--- config.mk ---
export PLATFORM = asap7
export DESIGN_NAME = lane_round_ctrl
export DESIGN_NICKNAME = d
export VERILOG_FILES = /design/src/rtl/lane_pkg.sv /design/src/rtl/lane_word_counter.sv /design/src/rtl/lane_round_ctrl.sv
export SDC_FILE = /design/constraint.sdc
export NUM_CORES = 1
export LEC_CHECK = 0
export BUFFER_PORTS_ARGS = -buffer_cell BUFx4_ASAP7_75t_R
export CORE_MARGIN = 1.2
export CORE_UTILIZATION = 47
export CORNER = BC
export DETAILED_ROUTE_END_ITERATION = 8
export PLACE_DENSITY = 0.81
export RECOVER_POWER = 25
export SLEW_MARGIN = 20
export SYNTH_ARGS = -nofsm -noshare
export SYNTH_HDL_FRONTEND = slang
export SYNTH_HIERARCHICAL = 1
export SYNTH_MINIMUM_KEEP_SIZE = 0
export SYNTH_SLANG_ARGS = --single-unit
--- constraint.sdc ---
# times in ps, capacitances in fF
create_clock -name clk -period 240 [get_ports clk]
set_input_delay 24 -clock clk [delete_from_list [all_inputs] [get_ports clk]]
set_output_delay 24 -clock clk [all_outputs]
set_load 2 [all_outputs]
--- src/rtl/lane_pkg.sv ---
// Shared types and constants for the lane round controller.
package lane_pkg;

   typedef enum logic [2:0] {
      IDLE  = 3'd0,
      READ  = 3'd1,
      EXEC  = 3'd2,
      WRITE = 3'd3,
      DONE  = 3'd4
   } ctrl_state_t;

   localparam logic [1:0] ADDR_SEL_RD   = 2'b00;
   localparam logic [1:0] ADDR_SEL_WR   = 2'b01;
   localparam logic [1:0] ADDR_SEL_HOST = 2'b10;

   localparam logic [1:0] OP_FIXED = 2'b11;

   // Width of the round index output; covers up to 16 rounds.
   localparam int ROUND_W = 4;

   // Operation select for a word: fixed op in op_mode 1, otherwise round mod 4.
   function automatic logic [1:0] op_for_round(input logic fixed_op,
                                               input logic [1:0] round_lsb);
      return fixed_op ? OP_FIXED : round_lsb;
   endfunction

endpackage

--- src/rtl/lane_word_counter.sv ---
// Word/round counter pair for the lane round controller.
// adv steps to the next word, rolling into the next round after the last
// word; at the last word of the last round it holds so the FSM can finish.
module lane_word_counter
   import lane_pkg::*;
#(
   parameter int NUM_WORDS  = 25,
   parameter int ADDR_W     = 5,
   parameter int NUM_ROUNDS = 4
) (
   input  logic               clk,
   input  logic               rst,
   input  logic               clr,
   input  logic               adv,
   output logic [ADDR_W-1:0]  word_cnt,
   output logic [ROUND_W-1:0] round_idx,
   output logic               last_word,
   output logic               last_round
);

   localparam logic [ADDR_W-1:0]  LAST_WORD  = ADDR_W'(NUM_WORDS - 1);
   localparam logic [ROUND_W-1:0] LAST_ROUND = ROUND_W'(NUM_ROUNDS - 1);

   // Terminal-count flags decoded from the counter registers.
   always_comb begin
      last_word  = (word_cnt == LAST_WORD);
      last_round = (round_idx == LAST_ROUND);
   end

   // Counter registers: explicit clear only, no overflow wrap.
   always_ff @(posedge clk) begin
      if (rst || clr) begin
         word_cnt  <= '0;
         round_idx <= '0;
      end else if (adv) begin
         if (!last_word) begin
            word_cnt <= word_cnt + 1'b1;
         end else if (!last_round) begin
            word_cnt  <= '0;
            round_idx <= round_idx + 1'b1;
         end
      end
   end

endmodule

--- src/rtl/lane_round_ctrl.sv ---
// Sequencing controller for the 25-word x 128-bit state memory datapath.
// Each word is read (READ), its selected operation result latched (EXEC)
// and written back (WRITE), for NUM_ROUNDS sweeps of all words.
// Optional feature macro: LANE_ROUND_CTRL_SKIP_EN adds input skip_word,
// which lets a word finish directly from READ without EXEC/WRITE.
// All outputs are decoded from registers only.
module lane_round_ctrl
   import lane_pkg::*;
#(
   parameter int NUM_WORDS  = 25,
   parameter int ADDR_W     = 5,
   parameter int NUM_ROUNDS = 4
) (
   input  logic              clk,
   input  logic              rst,
   input  logic              start,
   input  logic              op_mode,
`ifdef LANE_ROUND_CTRL_SKIP_EN
   input  logic              skip_word,
`endif
   output logic [ADDR_W-1:0] word_cnt,
   output logic [1:0]        addr_sel,
   output logic [1:0]        op_sel,
   output logic              mem_rd,
   output logic              ld_reg,
   output logic              mem_wr,
   output logic              busy,
   output logic              done,
   output logic [3:0]        round_idx
);

   ctrl_state_t  state;
   ctrl_state_t  next_state;
   logic         mode_q;
   logic         skip_now;
   logic         cnt_adv;
   logic         cnt_clr;
   logic         last_word;
   logic         last_round;
   logic         run_last;

   // Skip request only matters while the read for the word is in flight.
`ifdef LANE_ROUND_CTRL_SKIP_EN
   assign skip_now = (state == READ) && skip_word;
`else
   assign skip_now = 1'b0;
`endif

   // Counter advances at the end of each word; cleared when leaving DONE.
   assign cnt_adv  = (state == WRITE) || skip_now;
   assign cnt_clr  = (state == DONE);
   assign run_last = last_word && last_round;

   lane_word_counter #(
      .NUM_WORDS  (NUM_WORDS),
      .ADDR_W     (ADDR_W),
      .NUM_ROUNDS (NUM_ROUNDS)
   ) u_counter (
      .clk        (clk),
      .rst        (rst),
      .clr        (cnt_clr),
      .adv        (cnt_adv),
      .word_cnt   (word_cnt),
      .round_idx  (round_idx),
      .last_word  (last_word),
      .last_round (last_round)
   );

   // State register.
   always_ff @(posedge clk) begin
      if (rst) begin
         state <= IDLE;
      end else begin
         state <= next_state;
      end
   end

   // Operation mode is captured when a run is accepted and held for the run.
   always_ff @(posedge clk) begin
      if (rst) begin
         mode_q <= 1'b0;
      end else if ((state == IDLE) && start) begin
         mode_q <= op_mode;
      end
   end

   // Next-state logic; start is only looked at in IDLE.
   always_comb begin
      next_state = state;
      unique case (state)
         IDLE: begin
            if (start) next_state = READ;
         end
         READ: begin
            if (skip_now) begin
               next_state = run_last ? DONE : READ;
            end else begin
               next_state = EXEC;
            end
         end
         EXEC: begin
            next_state = WRITE;
         end
         WRITE: begin
            next_state = run_last ? DONE : READ;
         end
         DONE: begin
            next_state = IDLE;
         end
         default: begin
            next_state = IDLE;
         end
      endcase
   end

   // Output decode from the state register; the host owns memory when idle.
   always_comb begin
      addr_sel = ADDR_SEL_HOST;
      op_sel   = 2'b00;
      mem_rd   = 1'b0;
      ld_reg   = 1'b0;
      mem_wr   = 1'b0;
      busy     = 1'b0;
      done     = 1'b0;
      unique case (state)
         READ: begin
            addr_sel = ADDR_SEL_RD;
            op_sel   = op_for_round(mode_q, round_idx[1:0]);
            mem_rd   = 1'b1;
            busy     = 1'b1;
         end
         EXEC: begin
            addr_sel = ADDR_SEL_RD;
            op_sel   = op_for_round(mode_q, round_idx[1:0]);
            ld_reg   = 1'b1;
            busy     = 1'b1;
         end
         WRITE: begin
            addr_sel = ADDR_SEL_WR;
            op_sel   = op_for_round(mode_q, round_idx[1:0]);
            mem_wr   = 1'b1;
            busy     = 1'b1;
         end
         DONE: begin
            done = 1'b1;
         end
         default: begin
            addr_sel = ADDR_SEL_HOST;
         end
      endcase
   end

endmodule

* After elaboration in Yosys (flattened, before gate mapping)
Index checks and enable logic that the tools add are counted.
** Cells by class
- Reductions and logical operators :: 8
- Muxes and demuxes :: 13
- Add/sub/neg operators :: 2
- Bitwise gates (word level) :: 1
- Equal/unequal tests :: 8
** Operator list (count)
- one-hot mux 3 bit (4 select lines) :: 1
- 2-to-1 mux 5 bit :: 2
- == test 3 x 2 -> 1 bit (second input constant) :: 2
- 2-to-1 mux 3 bit :: 2
- adder 5 x 1 -> 5 bit (second input constant) :: 1
- == test 5 bit (second input constant) :: 1
- 2-to-1 mux 1 bit :: 5
- adder 4 x 1 -> 4 bit (second input constant) :: 1
- == test 4 x 2 -> 1 bit (second input constant) :: 1
- 2-to-1 mux 2 bit :: 2
- != test 2 bit (second input constant) :: 2
- one-hot mux 2 bit (2 select lines) :: 1
- == test 3 x 1 -> 1 bit (second input constant) :: 1
- == test 3 bit (second input constant) :: 1
- zero test 3 bit :: 1
- AND reduction 3 bit :: 1
- OR reduction 3 bit :: 1
- logical AND 1 bit :: 2
- AND reduction 2 bit :: 1
- OR reduction 2 bit :: 1
- logical OR 1 bit :: 1
- NOT 1 bit :: 1
** Word-level totals
- Output and inout port bits :: 18
- Logic and storage cells :: 36
- Register bits after elaboration :: 13

* Longest topological paths before layout
Gate-level depths: netlist of the first run.
- Depth in word-level cells :: 4
- Mapped depth :: 7
- Mapped depth without buffers :: 6

* By module
Netlist of the first run, hierarchy kept.
** By module, submodules not included
- lane_word_counter :: cells an instance 60, instances 1, area each 7.407 um^2
- lane_round_ctrl :: cells an instance 30, instances 1, area each 3.441 um^2

* Worst setup path before layout of the first run
Ideal clock, no wire load.
- Kind :: reg2reg
- From :: register state[1]
- To :: register u_counter.round_idx[3]
- Required time :: 224.6 ps
- Data arrival time :: 185.3 ps
- Period minus slack after synthesis :: 200.6 ps
- Setup slack :: 39.4 ps
- Buffers on the path :: 0
- Stages on the path, launching flop included :: 7
- Setup time :: 15.4 ps
- Cells stage by stage :: DFFHQNx1 INVx1 AND3x1 INVx1 OR3x1 OAI21x1 AND3x1
** On the way
- Word-level cells in the longest chain between the ends :: 2
** Ends and longest elaborated chain
- start: declaration :: RTL line lane_round_ctrl.sv:32 : ctrl_state_t state;
- start signal: assignment :: RTL line lane_round_ctrl.sv:74 : state <= next_state;
- == test 3 x 2 -> 1 bit or == test 3 bit (tied branches) :: RTL line lane_round_ctrl.sv:50, lane_round_ctrl.sv:51
- AND reduction 3 bit (no line) or logical OR 1 bit (tied branches)
- end signal: assignment :: RTL line lane_word_counter.sv:40 : round_idx <= round_idx + 1'b1;
- end: declaration :: RTL line lane_word_counter.sv:16 : output logic [ROUND_W-1:0] round_idx,
Several ways; a longest one is shown, not always the timed one.
A chain may end at the register's enable or synchronous reset.

* Worst setup path after layout of the first run
- From :: register state[0]
- To :: register u_counter.round_idx[3]
The elaborated chain is that of the path after synthesis.

==> results of run 1 <==
## cell type report
| type | instances | area (um2) |
|---|---|---|
| timing repair buffer | 22 | 2.216 |
| fill | 124 | 7.829 |
| tap | 34 | 0.9914 |
| inverter | 18 | 1.006 |
| sequential | 13 | 3.791 |
| multi-input combinational | 56 | 5.686 |
| clock buffer | 4 | 0.2916 |
## per-stage QoR
stage          utilization [%]  hold WS (ps)
6_report                 64.10         18.78
3_3_place_gp             62.83         40.92
4_1_cts                  64.17         18.25
3_5_place_dp             62.83         41.49
5_1_grt                  64.10         17.84
2_1_floorplan                -         32.03
## worst max-delay path: cells and delay by family (launching register included)
kind / cells / cell delay [ps]
compound gates: 1 / 11
buf+inv: 2 / 44
flops: 1 / 52
simple gates: 3 / 85
## registers in the layout, indices dropped and copies added, names as in the netlist
signal               cells
u_counter/round_idx      4
u_counter/word_cnt       5
mode_q                   1
state                    3
## kinds of logic after synthesis
family                    count (synthesis)
AOI/OAI and AO/OA                        20
buffers and inverters                    21
and+or+nand+nor                          35
DFF                                      13
xor gates and xnor gates                  1
## final timing paths
| check | from | to | slack [ps] |
|---|---|---|---|
| worst max-delay path | state[0]$_SDFFE_PP0P_ | u_counter/round_idx[3]$_SDFFE_PP0P_ | 39 |
| worst min-delay path | rst | state[1]$_SDFFE_PP0P_ | 19 |
| worst max register to register | state[0]$_SDFFE_PP0P_ | u_counter/round_idx[3]$_SDFFE_PP0P_ | 39 |
| worst min register to register | u_counter/round_idx[2]$_SDFFE_PP0P_ | u_counter/round_idx[2]$_SDFFE_PP0P_ | 41 |
## per-layer routing
layer / global-route usage, % / up-vias / routed length, um
M1: - / 350 / -
M4: 1.802 / 18 / 14
M5: 4.037 / 0 / 17
M6: 0 / 0 / 0
M2: 9.913 / 407 / 70
M3: 9.023 / 43 / 83
M7: 0 / - / 0
## cell usage after synthesis
| cell type | n | area [um2] |
|---|---|---|
| OA211x2 | 4 | 0.4666 |
| AND3x2 | 2 | 0.2041 |
| OR4x1 | 1 | 0.1021 |
| NOR2x1 | 4 | 0.3499 |
| AO31x2 | 1 | 0.2333 |
| OR3x4 | 1 | 0.1312 |
| AND4x1 | 1 | 0.1021 |
| INVx8 | 1 | 0.1458 |
| INVx4 | 2 | 0.1750 |
| OR5x1 | 1 | 0.1166 |
| NAND2x1 | 3 | 0.2624 |
| OR3x1 | 5 | 0.4374 |
| INVx3 | 1 | 0.07290 |
| OA21x2 | 3 | 0.3062 |
| AND3x1 | 6 | 0.5249 |
| AO21x1 | 6 | 0.5249 |
| AO32x2 | 1 | 0.1312 |
| XOR2x2 | 1 | 0.1604 |
| OAI21x1 | 3 | 0.3499 |
| INVx1 | 14 | 0.6124 |
| BUFx6f | 2 | 0.2916 |
| AND5x1 | 2 | 0.2333 |
| AND4x2 | 1 | 0.1166 |
| AOI21x1 | 2 | 0.2333 |
| AND2x2 | 5 | 0.4374 |
| DFFHQNx1 | 13 | 3.791 |
| BUFx2 | 1 | 0.07290 |
| OR2x2 | 3 | 0.2624 |
## power groups by stage
stage | clock network, uW | registers [uW] | logic (uW)
after global routing | 52.6 | 92.1 | 62.6
after global placement | 0 | 94.9 | 60.0
final | 49.1 | 91.9 | 59.4
after floorplan | 0 | 96.5 | 36.7
after CTS | 49.6 | 92.0 | 60.4
after detailed placement | 0 | 95.0 | 60.2
==> summary.txt, run 1 <==
Outcome
  • Status: finished clean

Timing
  • Clock period minus worst slack: 201.4 ps
  • Worst rel slew slack: roughly three quarters
  • Final slew viol count: 0
  • Final Cycle Share: 83.90%
  • Post-layout worst setup margin: 38.64 ps
  • RSZ-0062 raised after global routing: no
  • Setup_tns: 0 ps
  • Worst-Margin Slew: 81.37 ps
  • Fmax: slightly below 5 GHz
  • Fin. Hold Viols: 0
  • Final setup violation count: 0
  • Worst clock skew: 2.259 ps

Floorplanning
  • Die Ht: 7.204 um
  • Row cnt: 17
  • Core region area: roughly 22 um2
  • I/O Pins: 22
  • Initial core utilization: 49.73%
  • Die ar.: 51.90 um2
  • Die width: slightly above 7 um

Worst setup path
  • Worst Path Arrival: 224 ps
  • Kind of critical path: flop to flop
  • Crit-path cells: INVx1 > AND3x1 > INVx1 > OR3x1 > OAI21x1 > AND3x1
  • Startpoint Class: flop
  • R2R depth: 6
  • Critical Path End Type: flop
  • CP Max Fanout: 7
  • Largest stage delay, worst path: just over 50 ps
  • CP max stage cell: DFFHQNx1
  • Req. time, crit path: 263 ps

Yosys
  • XOR/XNOR share of the synthesized area: approximately 1.5%
  • Cell Area, Synth: 10.85 um2
  • Post-synthesis compound-gate area fraction: 20.70%
  • Syn nets: 94
  • Register bit total from synthesis: 13
  • Gate Count Post-Synth: 90
  • YS warnings: 33
  • Seq/Total Area, Yosys: a little over a third
  • Largest family of logic cells by synthesized area: simple AND/OR/NAND/NOR gates
  • Adder-cell share of the synthesized area: 0%
  • Post-synthesis simple-gate area fraction: 30.24%
  • Synth cell types: 28
  • Avg Cell Area, Syn: 0.1205 um2

Power
  • Combinational power share: 29.6%
  • P_sw: 57.29 uW
  • Power Dens Cells: 14330 mW/mm2
  • Clock share of power: 24.5%
  • Leak pwr: 0.009220 uW
  • Internal power: around 140 uW
  • Overall power: 200.4 uW
  • Flop pwr share: a little under half
  • Net Sw Frac: 28.59%
  • Peak supply drop: 5956 uV

GRT
  • First-pass GRT wire length: 320 um
  • Total GRT Usage: 4.990%
  • Largest net degree at the start of global routing: 11
  • Number of global-route vias before repair: 751
  • Total congestion overflow: 0

Clock network
  • Clock Path Buffers: 2
  • CTS sink count: 13
  • CTS tree: built
  • Worst skew pair latency: between 30 and 40 ps
  • Post-CTS setup buffer count: 0
  • H-tree Lvls: 1
  • Post-CTS Hold Buffers: 0
  • Post-CTS resize count: 0
  • CTS Buf Count: 3
  • Clk slew on worst S/H paths: 18 ps
  • Root Buffer: BUFx2

Detailed routing
  • Vias/cell: around 5.6
  • Detailed-route wire length: approximately 190 um
  • DRC: 0
  • DR vias: 818
  • Drt first pass iters: 2
  • Initial drt markers: 29
  • Routed Antenna Nets: 0
  • WL/cell: roughly 1.3 um

Place
  • Placed insts: 143
  • DP Worst Slack: 37.68 ps
  • Post-DP Area: 13.71 um2
  • Final GP Congestion: 0.4605
  • Dpl hpwl: 153.2 um
  • Port bufs: 21

Final layout
  • Post-route cell area: 13.98 um2
  • Most frequent cells in the layout: 21 x BUFx4, 14 x INVx1, 13 x DFFHQNx1
  • Final cell count without fillers: 147
  • Synthesis-to-finish area growth: 28.89%
  • Layout cell share with drive strength beyond 1: 46.02%
  • Layout Nets: 118
  • Antenna cells: 0
  • Most common cell after layout, fill and taps aside: BUFx4

Worst hold path
  • Worst hold path depth: 3
  • HP Class: primary input to flop

Job
  • Max cap viols: 0
No activity file was read; power rests on OpenSTA's default activity.
==> run 2: changes to the inputs <==
Settings changed: ABC_AREA from default to 1, PLACE_DENSITY 0.81 to 0.82.
Clock period 240 ps to 160 ps, I/O delays scaled along.
==> run 2 against run 1 <==
  * Design area increased by 34%
  * Largest power group unchanged
  * The flow now finishes with violations (negative setup slack)
  * Register-to-register slack got worse by 42 ps
  * Non-clock buffer count increased by 21
  * Clock skew decreased by 0.55 ps
  * Clock power increased by 54%
  * Flip-flop and latch count unchanged
  * Die area increased by 13%
  * Critical endpoint is now mem_wr
==> summary.txt, run 2 <==
Timing
  • Worst clock skew: 1.711 ps (-0.5484 ps)
  • Worst-Margin Slew: 37.96 ps (-43.41 ps)
  • Final Cycle Share: 103.3%
  • Worst rel slew slack: 88.14% (+14 points)
  • Fin. Hold Viols: 0 (unchanged)
  • Post-layout worst setup margin: -5.322 ps (-43.97 ps)
  • Setup_tns: -26.41 ps (-26.41 ps)
  • Final slew viol count: 0 (unchanged)
  • Fmax: 6.049 GHz
  • RSZ-0062 raised after global routing: yes
  • Clock period minus worst slack: around 170 ps
  • Final setup violation count: 6 (+6)

Yosys
  • Avg Cell Area, Syn: 0.1279 um2 (+6.1%)
  • Cell Area, Synth: 13.05 um2 (+20%)
  • Most used DFF post-synth: DFFHQNx1
  • Gate Count Post-Synth: 102 (+13%)
  • Largest cells by area after synthesis: DFFHQNx1 29%, NOR2x1 7.4%, AOI21x1 6.3%
  • Synth cell types: 25 (-11%)
  • YS warnings: 33 (unchanged)
  • Area leader, netlist: DFFHQNx1
  • Register bit total from synthesis: 13 (unchanged)
  • Post-synth top area share: 29.05% (-5.9 points)
  • Syn nets: 106 (+13%)
  • Async set or reset register ratio after synthesis: 0% (unchanged)
  • Seq/Total Area, Yosys: 29.05% (-5.9 points)
  • Synth cell count leaders: 13 x DFFHQNx1, 11 x NOR2x1, 10 x INVx1
  • Most frequent cell after synthesis: DFFHQNx1

Power
  • Power Dens Cells: 16470 mW/mm2 (+15%)
  • Leak pwr: 0.01371 uW (+49%)
  • Peak supply drop: 9184 uV (+54%)

Worst setup path
  • Crit. Startpoint: state[1]$_SDFFE_PP0P_
  • Kind of critical path: flop to output pin
  • Worst Path Arrival: 149 ps (-75 ps)
  • CP Max Fanout: 7 (unchanged)
  • Startpoint Class: flop
  • R2r setup slk: -3 ps (-42 ps)
  • Worst r2r src: state[1]$_SDFFE_PP0P_
  • Critical Path End Type: output pin
  • R2R Path End: u_counter/word_cnt[3]$_SDFFE_PP0P_
  • R2R depth: 8 (+2)
  • Req. time, crit path: 144 ps (-119 ps)

Outcome
  • Status: finished with violations
  • Failing checks: negative setup slack

Final layout
  • Max FFs per register: 5 (unchanged)
  • # fillers: 106 (-15%)
  • Biggest register: u_counter/word_cnt
  • Final cell count without fillers: 182 (+24%)
  • Antenna cells: 0 (unchanged)
  • Most common cell after layout, fill and taps aside: BUFx3
  • Most frequent cells in the layout: 17 x BUFx3, 16 x BUFx4, 11 x DFFHQNx1
  • Synthesis-to-finish area growth: 43.58%
  • Layout cell share with drive strength beyond 1: 56.85% (+11 points)
  • Layout Nets: 151 (+28%)
  • Final Core Density: 74.36% (+10 points)
  • Top flop regs: u_counter/word_cnt (5), u_counter/round_idx (4), state (3)

Clock network
  • Root Buffer: BUFx2
  • Clock Path Buffers: 2 (unchanged)
  • Clk slew on worst S/H paths: 18 ps (about the same)
  • CTS Buf Count: 3 (unchanged)
  • Worst skew pair latency: 31 ps (about the same)
  • H-tree Lvls: 1 (unchanged)
  • CTS tree: built
  • CTS sink count: 13 (unchanged)

Detailed routing
  • WL/cell: 1.352 um (+6.8%)
  • DRC: 0 (unchanged)
  • M2 Wirelength: 96 um (+37%)
  • DR vias: 957 (+17%)
  • M4 wire len: 14 um (unchanged)
  • Initial drt markers: 17 (-41%)
  • Routed Antenna Nets: 0 (unchanged)
  • Vias/cell: 5.258 (-5.5%)
  • M3 wire length: 127 um (+53%)
  • Detailed-route wire length: 246 um (+32%)
  • Drt first pass iters: 2 (unchanged)

Worst hold path
  • Worst hold path depth: 3 (unchanged)
  • HP Class: primary input to flop
  • HP Start: op_mode
  • Worst hold endpoint: mode_q$_SDFFE_PP0P_

GRT
  • Largest net degree at the start of global routing: 8 (-3)
  • First-pass GRT wire length: 414 um (+29%)
  • Total GRT Usage: 5.459% (+0.47 points)
  • Total congestion overflow: 0 (unchanged)
  • Number of global-route vias before repair: 959 (+28%)

Floorplanning
  • Die Ht: 7.669 um (+6.5%)
  • I/O Pins: 22 (unchanged)
  • Die width: 7.669 um (+6.5%)
  • Core region area: 25.19 um2 (+16%)
  • Die ar.: 58.81 um2 (+13%)
  • Row cnt: 18 (+1)
  • Initial core utilization: 51.79% (+2.1 points)

Place
  • Dpl hpwl: 198.3 um (+29%)
  • Port bufs: 21 (unchanged)
  • Placed insts: 166 (+16%)
  • DP Worst Slack: 3.459 ps (-34.22 ps)
  • Final GP Congestion: 0.4765 (+3.5%)

Job
  • Max cap viols: 0 (unchanged)
## run 2: worst max-delay path by stage
stage,to,slack [ps]
after floorplan,u_counter/round_idx[0]$_SDFFE_PP0P_,-14
after global placement,u_counter/round_idx[0]$_SDFFE_PP0P_,6
after detailed placement,u_counter/round_idx[0]$_SDFFE_PP0P_,3
after CTS,done,-5
after global routing,mem_wr,-12
final,mem_wr,-5
## run 2: cells by family after synthesis
| kind of cell | synth area share, % |
|---|---|
| AND/OR/NAND/NOR | 36.76 |
| AO/OA/AOI/OAI | 19.66 |
| buffers and inverters | 10.84 |
| flip-flops | 29.05 |
| XOR/XNOR | 3.687 |
## run 2: power breakdown
group / switching, uW / internal (uW)
combinational: 47.2 / 54.1
clock: 42.4 / 33.3
sequential: 3.51 / 128
total: 93.1 / 215
## run 2: per-stage QoR
step           power (uW)  instance area, um2  hold slack [ps]
3_3_place_gp        215.0               16.94            29.86
5_1_grt             316.3               18.74            5.167
2_1_floorplan       187.1               13.12            10.73
4_1_cts             300.4               18.18            6.608
3_5_place_dp        216.0               16.94            30.22
6_report            308.5               18.74            5.832
## run 2: area by class of cell
class	instances	area (um2)	share of cell area, %
Inverter	18	1.108	5.914
Multi-Input combinational cell	68	8.019	42.80
Tap cell	36	1.050	5.603
Clock buffer	4	0.2916	1.556
Sequential cell	13	3.820	20.39
Timing Repair Buffer	43	4.447	23.74
## run 2: critical path, stage by stage (launching register included)
cell      delay [ps]
DFFHQNx2          45
BUFx3             16
INVx3              6
NAND2x2           10
NOR2x2            16
BUFx4             24
## run 2: repair_timing
action,4_1_cts,5_1_grt
pin swaps,5,10
setup buffers,8,4
setup endpoints to repair,6,15
endpoints found under the hold margin,1,0
hold buffers,1,0
gates resized for setup,12,7
## run 2: metal layers
layer  track usage (%)  part of all wire (%)  vias to the layer above
M1                   -                     -                      405
M2               10.94                    39                      503
M6                   0                     0                        0
M5               2.386                   3.7                        0
M7                   0                     0                        -
M4               2.117                   5.7                       13
M3               11.11                    52                       36
